### src/rtl/uart_defs_pkg.sv
// Shared UART definitions (state encodings, data width, default bit period); also used by myuart.
package uart_defs_pkg;

  localparam int UART_DATA_W       = 8;
  localparam int UART_CLKS_PER_BIT = 16;

  typedef enum logic [2:0] {
    ST_IDLE   = 3'd0,
    ST_START  = 3'd1,
    ST_DATA   = 3'd2,
    ST_PARITY = 3'd3,
    ST_STOP   = 3'd4
  } uart_state_e;

  function automatic logic even_parity(input logic [UART_DATA_W-1:0] d);
    return ^d;
  endfunction

endpackage

### src/rtl/uart_tx_fifo.sv
// Generic synchronous FIFO, DEPTH x WIDTH; push visible to pop one cycle after the write edge.
// Backpressure: push while full and pop while empty are ignored with no state change.
module uart_tx_fifo
  import uart_defs_pkg::*;
#(
  parameter int DEPTH = 4,
  parameter int WIDTH = UART_DATA_W
) (
  input  logic             clk,
  input  logic             rst,
  input  logic             push,
  input  logic [WIDTH-1:0] push_dat,
  input  logic             pop,
  output logic [WIDTH-1:0] pop_dat,
  output logic             full,
  output logic             empty
);

  localparam int PTR_W = $clog2(DEPTH);
  localparam int CNT_W = PTR_W + 1;
  localparam logic [CNT_W-1:0] CNT_MAX = CNT_W'(DEPTH);

  logic [WIDTH-1:0] mem [DEPTH];
  logic [PTR_W-1:0] wr_ptr;
  logic [PTR_W-1:0] rd_ptr;
  logic [CNT_W-1:0] count;
  logic             do_push;
  logic             do_pop;

  assign do_push = push && !full;
  assign do_pop  = pop && !empty;

  always_ff @(posedge clk) begin
    if (do_push) mem[wr_ptr] <= push_dat;
  end

  // DEPTH is a power of two, so the pointers wrap on natural overflow
  always_ff @(posedge clk or negedge rst) begin
    if (!rst) begin
      wr_ptr <= '0;
      rd_ptr <= '0;
      count  <= '0;
    end else begin
      if (do_push) wr_ptr <= wr_ptr + PTR_W'(1);
      if (do_pop)  rd_ptr <= rd_ptr + PTR_W'(1);
      case ({do_push, do_pop})
        2'b10:   count <= count + CNT_W'(1);
        2'b01:   count <= count - CNT_W'(1);
        default: count <= count;
      endcase
    end
  end

  assign pop_dat = mem[rd_ptr];
  assign full    = (count == CNT_MAX);
  assign empty   = (count == '0);

endmodule

### src/rtl/uart_tx.sv
// UART 8N1/8E1 transmitter fed by a byte FIFO; start bit on the line 2 clks after a write to an idle unit.
// Backpressure: full=1 drops writes; queued frames go out back to back with no idle gap.
module uart_tx
  import uart_defs_pkg::*;
#(
  parameter int CLKS_PER_BIT = UART_CLKS_PER_BIT,
  parameter int FIFO_DEPTH   = 4,
  parameter bit PARITY_EN    = 1'b0
) (
  input  logic                   clk,
  input  logic                   rst,
  input  logic                   wr_en,
  input  logic [UART_DATA_W-1:0] wr_data,
  output logic                   full,
  output logic                   busy,
  output logic                   tx_done,
  output logic                   uart_out
);

  localparam int BAUD_W = (CLKS_PER_BIT > 1) ? $clog2(CLKS_PER_BIT) : 1;
  localparam logic [BAUD_W-1:0] BAUD_LAST = BAUD_W'(CLKS_PER_BIT - 1);

  uart_state_e            state, state_nxt;
  logic [BAUD_W-1:0]      baud_cnt, baud_nxt;
  logic [2:0]             bit_idx, bit_nxt;
  logic [UART_DATA_W-1:0] shift, shift_nxt;
  logic                   par_bit, par_nxt;
  logic                   bit_end;
  logic                   pop;
  logic                   empty;
  logic [UART_DATA_W-1:0] pop_dat;
  logic                   line_val;
  logic                   done_val;

  uart_tx_fifo #(
    .DEPTH (FIFO_DEPTH),
    .WIDTH (UART_DATA_W)
  ) u_fifo (
    .clk      (clk),
    .rst      (rst),
    .push     (wr_en),
    .push_dat (wr_data),
    .pop      (pop),
    .pop_dat  (pop_dat),
    .full     (full),
    .empty    (empty)
  );

  assign bit_end = (baud_cnt == BAUD_LAST);

  always_comb begin
    state_nxt = state;
    baud_nxt  = bit_end ? '0 : baud_cnt + BAUD_W'(1);
    bit_nxt   = bit_idx;
    shift_nxt = shift;
    par_nxt   = par_bit;
    pop       = 1'b0;
    line_val  = 1'b1;
    done_val  = 1'b0;
    case (state)
      ST_IDLE: begin
        baud_nxt = '0;
        if (!empty) begin
          pop       = 1'b1;
          shift_nxt = pop_dat;
          par_nxt   = even_parity(pop_dat);
          bit_nxt   = '0;
          state_nxt = ST_START;
        end
      end
      ST_START: begin
        line_val = 1'b0;
        if (bit_end) state_nxt = ST_DATA;
      end
      ST_DATA: begin
        line_val = shift[0];
        if (bit_end) begin
          shift_nxt = shift >> 1;
          bit_nxt   = bit_idx + 3'd1;
          if (bit_idx == 3'd7) state_nxt = PARITY_EN ? ST_PARITY : ST_STOP;
        end
      end
      ST_PARITY: begin
        line_val = par_bit;
        if (bit_end) state_nxt = ST_STOP;
      end
      ST_STOP: begin
        if (bit_end) begin
          done_val = 1'b1;
          // chain straight into the next start bit when more bytes are queued
          if (!empty) begin
            pop       = 1'b1;
            shift_nxt = pop_dat;
            par_nxt   = even_parity(pop_dat);
            bit_nxt   = '0;
            state_nxt = ST_START;
          end else begin
            state_nxt = ST_IDLE;
          end
        end
      end
      default: state_nxt = ST_IDLE;
    endcase
  end

  always_ff @(posedge clk or negedge rst) begin
    if (!rst) begin
      state    <= ST_IDLE;
      baud_cnt <= '0;
      bit_idx  <= '0;
      shift    <= '0;
      par_bit  <= 1'b0;
      uart_out <= 1'b1;
      tx_done  <= 1'b0;
    end else begin
      state    <= state_nxt;
      baud_cnt <= baud_nxt;
      bit_idx  <= bit_nxt;
      shift    <= shift_nxt;
      par_bit  <= par_nxt;
      uart_out <= line_val;
      tx_done  <= done_val;
    end
  end

  assign busy = (state != ST_IDLE) || !empty;

endmodule
### config.mk
export PLATFORM = asap7
export DESIGN_NAME = uart_tx
export DESIGN_NICKNAME = d
export VERILOG_FILES = /design/src/rtl/uart_defs_pkg.sv /design/src/rtl/uart_tx_fifo.sv /design/src/rtl/uart_tx.sv
export SDC_FILE = /design/constraint.sdc
export NUM_CORES = 1
export LEC_CHECK = 0
export ABC_AREA = 1
export BUFFER_PORTS_ARGS = -buffer_cell BUFx3_ASAP7_75t_R
export CORE_MARGIN = 1
export CORE_UTILIZATION = 50
export CORNER = TC
export DETAILED_ROUTE_END_ITERATION = 8
export MAX_ROUTING_LAYER = M5
export PLACE_DENSITY = 0.69
export SKIP_CTS_REPAIR_TIMING = 1
export SLEW_MARGIN = 0
export SYNTH_ARGS = -nofsm -noshare
export SYNTH_HDL_FRONTEND = slang
export SYNTH_SLANG_ARGS = --single-unit
### constraint.sdc
# times in ps, capacitances in fF
create_clock -name clk -period 444 [get_ports clk]
set_input_delay 133.2 -clock clk [delete_from_list [all_inputs] [get_ports clk]]
set_output_delay 133.2 -clock clk [all_outputs]
set_load 5 [all_outputs]
## After elaboration in Yosys (flattened, before gate mapping)

Memories as Yosys holds them, arrays and structs flattened.
Index checks and enable logic that the tools add are counted.

| word-level totals | value |
|---|---|
| bits in registers | 28 |
| latch bits | 0 |
| bits in writable memories | 32 |
| bits in read-only memories | 0 |
| input bits | 11 |
| output and inout bits | 4 |
| memories kept | 1 |

Memories:

| name | depth | width | rd ports | clocked after memory_dff | wr ports | RTL line | text |
|---|---|---|---|---|---|---|---|
| u_fifo.mem | 4 | 8 | 1 | 0 | 1 | uart_tx_fifo.sv:23 | `logic [WIDTH-1:0] mem [DEPTH];` |

| cells by class | value |
|---|---|
| $add $sub $neg | 6 |
| $mul | 0 |
| divide/modulo/power cells | 0 |
| $lt $le $gt $ge | 0 |
| eq/ne operators | 15 |
| shift operators | 0 |
| multiplexer cells | 30 |
| bitwise gates (word level) | 0 |
| reductions and logical operators | 15 |

Operators by type and width:

| operator | number |
|---|---|
| 2-to-1 mux 3 bit | 9 |
| 2-to-1 mux 8 bit | 3 |
| case mux 8 bit (3 select lines) | 1 |
| case mux 3 bit (5 select lines) | 1 |
| != test 2 bit (second input constant) | 6 |
| == test 3 bit (second input constant) | 3 |
| 2-to-1 mux 1 bit | 9 |
| case mux 3 bit (3 select lines) | 1 |
| 2-to-1 mux 4 bit | 2 |
| parity 8 bit | 1 |
| adder 3 x 1 -> 3 bit (second input constant) | 2 |
| == test 3 x 2 -> 1 bit (second input constant) | 2 |
| zero test 3 bit | 2 |
| case mux 3 bit (2 select lines) | 1 |
| AND reduction 6 bit | 1 |
| nonzero test 3 bit | 2 |
| adder 2 x 1 -> 2 bit (second input constant) | 2 |
| adder 4 x 1 -> 4 bit (second input constant) | 1 |
| == test 4 bit (second input constant) | 1 |
| case mux 1 bit (2 select lines) | 2 |
| nonzero test 2 bit | 2 |
| == test 3 x 1 -> 1 bit (second input constant) | 1 |
| case mux 1 bit (3 select lines) | 1 |
| AND reduction 3 bit | 1 |
| 7 further kinds | 9 |

## Longest topological paths before layout

Gate-level depths: netlist (run 1).

| logic depth | value |
|---|---|
| depth after elaboration | 7 |
| mapped depth | 10 |

## By module

A second synthesis (run 1) with hierarchy kept.

| unflattened totals | value |
|---|---|
| cells, all modules | 357 |
| area total of the unflattened synthesis | 49.047 um^2 |

By module, submodules not included:

| module | instances | cells an instance | area an instance (um^2) | seq. area each (um^2) |
|---|---|---|---|---|
| uart_tx_fifo | 1 | 214 | 28.723 | 11.985 |
| uart_tx | 1 | 143 | 20.325 | 7.961 |

## Worst setup path before layout (run 1)

Ideal clock, no wire load.

| timing path | value |
|---|---|
| kind | reg2out |
| start | reg state[0] |
| end | out busy |
| arrival | 174.5 ps |
| slack | 136.3 ps |
| cell stages (with the launch flop) | 5 |
| cells stage by stage | DFFASRHQNx1 NAND2x1 NOR2x1 AND3x1 INVx1 |

| between the ends | value |
|---|---|
| cells in the longest elaborated chain, start to end | 2 |

RTL lines:

| what | RTL line | text |
|---|---|---|
| start, declared | uart_tx.sv:23 | `uart_state_e state, state_nxt;` |
| start signal, assigned | uart_tx.sv:116 | `state <= state_nxt;` |
| nonzero test 3 bit | uart_tx.sv:126 | `assign busy = (state != ST_IDLE) \|\| !empty;` |
| logical OR 1 bit | uart_tx.sv:126 |  |
| end, declared | uart_tx.sv:15 | `output logic busy,` |

No other way between the ends.

## Final worst setup path (run 1)

| timing path | value |
|---|---|
| start | reg state[1] |
| end | out busy |

Same word-level chain as after synthesis.

==> results.cfg, run 1 <==
[route]
drt_iter0_drc = 42
num_vias = 2598
drt-wirelength-per-cell_microns = 1.47
wl_m2_microns = 284
m4_wirelength_microns = 29
vias_per_cell = 6.00
dr_wl_m3_microns = 307
antenna_left = 0
dr.pass1.iters = 4
routed_wl_microns = 638
drc = 0

[global_routing]
overflow = 0
grt_usage_pct = 8.20
grt_max_degree = 29
grt_pass1_vias = 2496
grt_pass1_wl_mm = 1.10

[sta]
slew_viol_final = 0
hold_violations = 0
fin_tns_setup_ps = 0
slew_headroom_pct = 53.7
max_freq_mhz = 2500
tightest_slew_ps = 148
finalSetupViolations = 0
rsz0062_at_grt = no
skew_ps = 6.44
fin_crit_sh_pct = 90.3
final.min_clock_period_ps = 401

[logic_synthesis]
post-synth-top-area-cell = DFFASRHQNx1
syn_area_per_cell_sq_um = 0.146
synthesis.area_sq_um = 46.4
synthCells = 318
synth-seq-cells = 60
seq_area_frac_synth_pct = 43.0
yosys-top-cells-area = DFFASRHQNx1 (23%), DFFHQNx1 (20%), NOR2x1 (9.6%)
yosys.area.top_type_share_pct = 22.9
yosysUniqueCellTypes = 30
ys_warn_count = 1

[die]
io_pins = 15
core_area_sq_um = 90.3
dieWidth_microns = 11.6
num_rows = 35
initial_core_util_pct = 51.4
die_area_sq_um = 135
fp.dieH_microns = 11.6

[setup_path]
worstPathRequired_ps = 311
critPathKind = reg2out
cp_max_fo = 6
cp.arrival_ps = 268
ff2ff_path_depth = 8
start_kind = register
critPathCaptureType = primary output

[layout]
final_util_pct = 56.2
drive_gt1_share_pct = 28.4
antennaDiodeCount = 0
syn_to_final_growth_pct = 9.26
final_nets = 369

[run]
maxCapViolCount = 0

[status]
status = finished clean

[clock_network]
clkSlewWorstSetupHoldPaths_ps = 35
clk_latency_ps = 63
clk_path_buf_depth = 2
htreeDepth = 3
cts-root-buf = BUFx2
clock-sinks = 60
tritoncts = built
cts_made_buffers = 9

[place]
numPortBuffers = 14
gp_congestion = 0.547
place_hpwl_microns = 458

[power_and_ir_drop]
ir_drop_v = 0.00263
p_leak_nw = 40.0
power_density_nw_per_um2 = 12500

[min_path]
min_path_type = reg2reg
hold_path_depth = 1
==> cell families after synthesis <==
logic type / after synthesis / synth area share (%)
and+or+nand+nor: 124 / 26.9
AOI/OAI and AO/OA: 83 / 18.8
DFF: 60 / 43.0
buffers and inverters: 37 / 6.59
xor gates and xnor gates: 13 / 4.62
other: 1 / 0.0942
==> worst max-delay path, cell delays in order, from the launching register on <==
cell and delay, ps:
DFFASRHQNx1 90, NAND2x1 39, NOR2x1 20, AND3x1 19, INVx1 11, BUFx3 24
==> path summary, 6_finish.rpt <==
path,startpoint,endpoint,slack (ps)
max reg2reg,state[1]$_DFFE_PN0P_,bit_idx[2]$_DFFE_PN0P_,86
min,bit_idx[2]$_DFFE_PN0P_,bit_idx[2]$_DFFE_PN0P_,55
max,state[1]$_DFFE_PN0P_,busy,43
max in group asynchronous,rst,uart_out$_DFF_PN1_,319
min reg2reg,bit_idx[2]$_DFFE_PN0P_,bit_idx[2]$_DFFE_PN0P_,55
min in group asynchronous,rst,u_fifo.count[1]$_DFFE_PN0P_,70
==> metrics by stage <==
step           worst slack (ps)  power, mW  hold slack [ps]  std cells  instance area, sq um
2_1_floorplan               136      0.516             54.8        345                  47.6
3_3_place_gp               90.1      0.530             56.5        417                  49.3
3_5_place_dp               90.1      0.533             57.5        417                  49.3
4_1_cts                    40.1      0.638             55.8        433                  50.7
5_1_grt                    30.4      0.656             58.0        433                  50.7
6_report                   43.3      0.633             55.4        433                  50.7
==> state kept, by name (all words and copies together), names as in the netlist <==
name and flops:
state 3, shift 8, tx_done 1, u_fifo.rd_ptr 2, uart_out 1, baud_cnt 4
u_fifo.mem 32, bit_idx 3, par_bit 1, u_fifo.wr_ptr 2, u_fifo.count 3
==> cells in the mapped netlist <==
cell / instances
AND2x2: 7
AND2x4: 1
AND3x1: 8
AND3x2: 1
AO21x1: 30
AO22x1: 2
AOI21x1: 5
BUFx10: 1
BUFx12f: 2
BUFx2: 2
BUFx3: 5
BUFx4f: 3
BUFx6f: 1
DFFASRHQNx1: 28
DFFHQNx1: 32
INVx1: 17
INVx11: 1
INVx2: 4
INVx4: 1
NAND2x1: 26
NOR2x1: 51
NOR2x2: 27
OA21x2: 20
OAI21x1: 19
OAI22x1: 7
OR3x1: 3
TIEHIx1: 1
XNOR2x1: 1
XOR2x1: 3
XOR2x2: 9
==> routing by layer <==
metal / up-vias / share of wire (%) / track usage, %
M1: 1068 / - / -
M2: 1435 / 45 / 14.7
M3: 76 / 48 / 12.1
M4: 19 / 4.5 / 1.60
M5: 0 / 2.7 / 2.42
M6: 0 / 0 / -
M7: - / 0 / -
==> cell type report <==
| class | count | area, sq um |
|---|---|---|
| fill | 499 | 39.6 |
| clock buffer | 11 | 1.06 |
| inverter | 23 | 1.25 |
| sequential | 60 | 19.9 |
| timing repair buffer | 16 | 1.40 |
| multi-input combinational | 220 | 23.4 |
| tap | 70 | 2.04 |
| tie | 28 | 1.22 |
| clock inverter | 5 | 0.423 |
==> where the power goes <==
part / total [mW] / leakage, nW / internal (mW) / switching, mW
sequential: 0.278 / 12.1 / 0.229 / 0.0493
combinational: 0.247 / 26.2 / 0.133 / 0.114
clock: 0.108 / 1.71 / 0.0446 / 0.0635
total: 0.633 / 40.0 / 0.406 / 0.227
==> cells in the final DEF (no fill, tap or decap), drive strengths merged <==
cell / instances
AND2: 8
AND3: 9
AO21: 30
AO22: 2
AOI21: 5
BUF: 27
DFFASRHQN: 28
DFFHQN: 32
INV: 28
NAND2: 26
NOR2: 78
OA21: 20
OAI21: 19
OAI22: 7
OR3: 3
TIEHI: 28
XNOR2: 1
XOR2: 12
No activity file was read; power rests on OpenSTA's default activity.
==> inputs of run 2 (changes only) <==
Settings changed: PLACE_DENSITY 0.69 to 0.72.
==> run 2 against run 1 <==
Clock skew down 0.14 ps. Fmax rose by 0.33%. Sequential share of layout area up 0.079 points. Clock power down 5%. Die area unchanged. Wire length up 3.8%. Count of clock-buffer cells in the layout grew 3. Flip-flop and latch count unchanged. Register-to-register slack about the same. Critical path depth did not move. Design area decreased by 0.20%. Total power down 0.61%. Critical path type unchanged. Critical endpoint unchanged.
==> results.cfg, run 2 (synthesized netlist as in run 1, its figures left out) <==
[setup_path]
endpoint = busy
cp_max_fo = 6
rrSetupSlack_ps = 88
cpPeakStageDelay_ps = 88
worstPathRequired_ps = 311
start_kind = register
cp.arrival_ps = 266
rr_endpoint = bit_idx[2]$_DFFE_PN0P_
crit_chain = NAND2x1 -> NOR2x1 -> AND3x1 -> INVx1 -> BUFx3
critPathCaptureType = primary output
critPathSlowestCell = DFFASRHQNx1
critPathKind = reg2out
worstReg2RegStart = state[1]$_DFFE_PN0P_
cp-startpoint = state[1]$_DFFE_PN0P_
ff2ff_path_depth = 8

[layout]
drive_gt1_share_pct = 28.2
largest_reg_flops = 32
final_cell_mix = NOR2x1 (51), DFFHQNx1 (32), AO21x1 (30)
largest_register = u_fifo.mem
final_area_sq_um = 50.6
syn_to_final_growth_pct = 9.04
reg_top3 = u_fifo.mem: 32 flops, shift: 8 flops, baud_cnt: 4 flops
fillCellCount = 494
final_nets = 369
final_common_cell = NOR2x1
antennaDiodeCount = 0

[route]
num_vias = 2612
drc = 0
antenna_left = 0
drt-wirelength-per-cell_microns = 1.53
dr.pass1.iters = 4
drt_iter0_drc = 45
vias_per_cell = 6.05
routed_wl_microns = 662

[place]
numPortBuffers = 14
place_hpwl_microns = 464
place_area_sq_um = 49.3
gp_congestion = 0.559

[clock_network]
cts_made_buffers = 9
cts-root-buf = BUFx2
htreeDepth = 3
clk_path_buf_depth = 2
tritoncts = built
clkSlewWorstSetupHoldPaths_ps = 31
clock-sinks = 60
clk_latency_ps = 61

[die]
io_pins = 15
core_area_sq_um = 90.3
fp.dieH_microns = 11.6
num_rows = 35
dieWidth_microns = 11.6
initial_core_util_pct = 51.4
die_area_sq_um = 135

[sta]
max_freq_mhz = 2500
fin_crit_sh_pct = 90.0
final.min_clock_period_ps = 399
hold_violations = 0
slew_viol_final = 0
finalSetupViolations = 0
fin_tns_setup_ps = 0
rsz0062_at_grt = no
skew_ps = 6.30
tightest_slew_ps = 148
slew_headroom_pct = 53.6

[run]
maxCapViolCount = 0

[global_routing]
grt_pass1_wl_mm = 1.17
grt_pass1_vias = 2617
grt_max_degree = 29
overflow = 0
grt_usage_pct = 8.60

[power_and_ir_drop]
ir_drop_v = 0.00287
power_density_nw_per_um2 = 12400
p_leak_nw = 39.8

[status]
status = finished clean

[min_path]
min_path_type = reg2reg
==> run 2: report_power, final <==
part | total, mW | switching (mW) | internal (mW) | leakage (nW)
clock network | 0.103 | 0.0552 | 0.0481 | 1.56
registers | 0.278 | 0.0492 | 0.229 | 12.1
logic | 0.248 | 0.115 | 0.133 | 26.2
==> run 2: cell type report <==
cell class	count	area, sq um	area share, %
Sequential cell	60	19.9	39.4
Timing Repair Buffer	16	1.40	2.76
Clock inverter	1	0.0729	0.144
Clock buffer	14	1.31	2.59
Tap cell	70	2.04	4.03
Multi-Input combinational cell	220	23.4	46.2
Inverter	23	1.25	2.48
Tie cell	28	1.22	2.42
==> run 2: worst min path at each step <==
| stage | slack (ps) | from | cells after the start | to |
|---|---|---|---|---|
| floorplan | 55 | bit_idx[2]$_DFFE_PN0P_ | 1 | bit_idx[2]$_DFFE_PN0P_ |
| global placement | 57 | bit_idx[2]$_DFFE_PN0P_ | 1 | bit_idx[2]$_DFFE_PN0P_ |
| detailed placement | 57 | bit_idx[2]$_DFFE_PN0P_ | 1 | bit_idx[2]$_DFFE_PN0P_ |
| CTS | 56 | bit_idx[2]$_DFFE_PN0P_ | 1 | bit_idx[2]$_DFFE_PN0P_ |
| global route | 56 | shift[1]$_DFFE_PN0P_ | 1 | shift[1]$_DFFE_PN0P_ |
| finish | 55 | bit_idx[2]$_DFFE_PN0P_ | 1 | bit_idx[2]$_DFFE_PN0P_ |
==> run 2: metrics by stage <==
stage               instances  utilization, %  worst slack (ps)  hold WS [ps]  power (mW)
floorplan                 345               -               136          54.8       0.516
global placement          417            54.5              90.8          56.8       0.531
detailed placement        417            54.5              90.1          57.2       0.533
CTS                       432            56.1              41.0          55.6       0.633
global route              432            56.1              27.4          56.2       0.654
finish                    432            56.1              44.6          55.4       0.629
==> run 2: metal layers <==
metal	track usage [%]	routed length [microns]
M7	-	0
M6	-	0
M5	2.30	17
M4	1.68	27
M3	13.0	334
M2	15.4	282
==> run 2: worst max-delay path: cells and delay by family (launching register included) <==
family / cells / cell delay [ps]
and+or+nand+nor: 3 / 79
DFF: 1 / 88
buffers and inverters: 2 / 37
==> inputs of run 3 (changes only) <==
Settings changed: ABC_AREA 1 to unset, CORE_UTILIZATION 50 to 55, PLACE_DENSITY 0.72 to 0.77.
==> run 3 against run 2 <==
Hold slack improved by 3.7 ps. Fmax grew 1.6%. Synthesized cell count is 1.9% higher. Count of clock-buffer cells in the layout unchanged. Critical path depth down 1. First-iteration DRC count up 87%. Clock power barely moved. Clock skew rose by 0.13 ps. Sequential power up 28%. Via count increased by 10%. Wire length rose by 13%. Core utilization is 3.4 points higher.
==> results.cfg, run 3 <==
[status]
status = finished clean

[min_path]
min_path_type = reg2reg
min_from = shift[4]$_DFFE_PN0P_
hold_path_depth = 1

[clock_network]
clk_latency_ps = 62
cts_made_buffers = 9
clk_path_buf_depth = 2
clock-sinks = 60
cts-root-buf = BUFx2
htreeDepth = 3
clkSlewWorstSetupHoldPaths_ps = 33
tritoncts = built

[setup_path]
cp.arrival_ps = 260
critPathKind = reg2out
cp-startpoint = state[0]$_DFFE_PN0P_
ff2ff_path_depth = 7
worstReg2RegStart = state[1]$_DFFE_PN0P_
worstPathRequired_ps = 311
critPathSlowestCell = DFFASRHQNx1
crit_chain = AND2x2 -> NAND2x1 -> OR3x1 -> BUFx3
path_depth = 4
path_delay_family = simple AND/OR/NAND/NOR gates
start_kind = register
cp_max_fo = 7
critPathCaptureType = primary output
cpPeakStageDelay_ps = 86
critPathBufInv = 1

[route]
routed_wl_microns = 747
m4_wirelength_microns = 37
drc = 0
num_vias = 2884
vias_per_cell = 6.66
wl_m2_microns = 316
drt_iter0_drc = 84
dr_wl_m3_microns = 376
dr.pass1.iters = 3
drt-wirelength-per-cell_microns = 1.73
antenna_left = 0

[sta]
skew_ps = 6.43
rsz0062_at_grt = no
fin_crit_sh_pct = 88.6
slew_headroom_pct = 53.1
tightest_slew_ps = 150
finalWorstSetupSlack_ps = 50.8
final.min_clock_period_ps = 393
finalSetupViolations = 0
max_freq_mhz = 2540
hold_violations = 0
slew_viol_final = 0
fin_tns_setup_ps = 0

[logic_synthesis]
synthesis.area_sq_um = 50.0
post-synth-top-area-cell = DFFASRHQNx1
yosys-top-cells-area = DFFASRHQNx1 (21%), DFFHQNx1 (19%), AO211x2 (10%)
ys_warn_count = 1
synth-seq-cells = 60
synth-async-reset-ratio_pct = 46.7
yosysMostFrequentCell = AO21x1
synth_flop_cell = DFFHQNx1
seq_area_frac_synth_pct = 39.9
synth_common_cells = AO21x1 (36), NOR2x1 (33), DFFHQNx1 (32)
syn_area_per_cell_sq_um = 0.154
yosys.area.top_type_share_pct = 21.2
yosysUniqueCellTypes = 38
synthCells = 324

[die]
num_rows = 35
io_pins = 15
fp.dieH_microns = 11.5
dieWidth_microns = 11.5
die_area_sq_um = 133
core_area_sq_um = 89.8
initial_core_util_pct = 55.6

[power_and_ir_drop]
power_density_nw_per_um2 = 18100
p_int_uw = 586
pwr-share-clk_pct = 10.7
ir_drop_v = 0.00408
swShare_pct = 39.5
finalPower_uw = 969
comb_power_share_pct = 52.6
power.share.sequential_pct = 36.7
p_leak_nw = 35.8
netSwitchingPower_uw = 383

[layout]
largest_register = u_fifo.mem
final_common_cell = AO21x1
final_nets = 370
drive_gt1_share_pct = 30.0
final_cell_mix = AO21x1 (36), NOR2x1 (33), DFFHQNx1 (32)
antennaDiodeCount = 0
fillCellCount = 457
syn_to_final_growth_pct = 6.86
final_area_sq_um = 53.4
multiInputGateArea_sq_um = 26.2
reg_top3 = u_fifo.mem: 32 flops, shift: 8 flops, baud_cnt: 4 flops
largest_reg_flops = 32
regArea_sq_um = 19.9

[place]
gp_congestion = 0.556
place_hpwl_microns = 543
numPortBuffers = 14
place_area_sq_um = 52.0
dp_slack_ps = 101

[global_routing]
grt_pass1_vias = 2762
grt_usage_pct = 9.59
overflow = 0
grt_pass1_wl_mm = 1.27
grt_max_degree = 29

[run]
maxCapViolCount = 0
==> run 3: cell types whose count changed after synthesis, moves of 9 or more <==
cell	previous run	this run
NOR2x2	27	2
NAND2x1	26	15
AND2x2	7	22
OAI21x1	19	5
AO211x2	0	22
OA211x2	0	9
OA21x2	20	8
AOI211x1	0	15
AOI21x1	5	16
NOR2x1	51	33
==> run 3: cells by family after synthesis <==
group | count (synthesis) | synth area share, %
compound gates | 114 | 31.4
simple gates | 101 | 18.4
flops | 60 | 39.9
buf+inv | 40 | 7.58
xor+xnor | 8 | 2.60
other cells | 1 | 0.0875
==> run 3: per-layer routing <==
layer  global-route usage (%)  vias to the layer above  part of all wire (%)
M2                       16.8                     1603                    42
M1                          -                     1172                     -
M6                          -                        0                     0
M7                          -                        -                     0
M5                       2.23                        0                   2.1
M3                       14.7                       91                    50
M4                       2.27                       18                   5.0
==> run 3: area by class of cell <==
class | count | area share (%)
clock buffer | 14 | 2.48
clock inverter | 1 | 0.137
inverter | 19 | 1.91
multi-input combinational | 223 | 49.1
sequential | 60 | 37.3
tap | 70 | 3.82
tie | 28 | 2.29
timing repair buffer | 18 | 2.95
==> run 3: stage by stage <==
stage               util [%]  std cells  hold WS, ps
finish                  59.5        433         59.0
global route            59.5        433         60.6
CTS                     59.5        433         59.3
detailed placement      57.9        418         60.8
global placement        57.9        418         59.9
floorplan                  -        351         55.8
==> run 3: worst paths after layout <==
path                                          to  slack [ps]
min in group asynchronous  baud_cnt[0]$_DFF_PN0_          72
hold reg to reg             shift[4]$_DFFE_PN0P_          59
hold / removal              shift[4]$_DFFE_PN0P_          59
setup / recovery                            busy          51
max in group asynchronous     uart_out$_DFF_PN1_         318
setup reg to reg            shift[1]$_DFFE_PN0P_          94
==> run 3: power groups by stage <==
stage               logic [mW]  registers [mW]  clock network (mW)
floorplan                0.509           0.355                   0
global placement         0.501           0.361                   0
detailed placement       0.509           0.363                   0
CTS                      0.510           0.356               0.105
global route             0.534           0.361               0.111
finish                   0.510           0.355               0.104
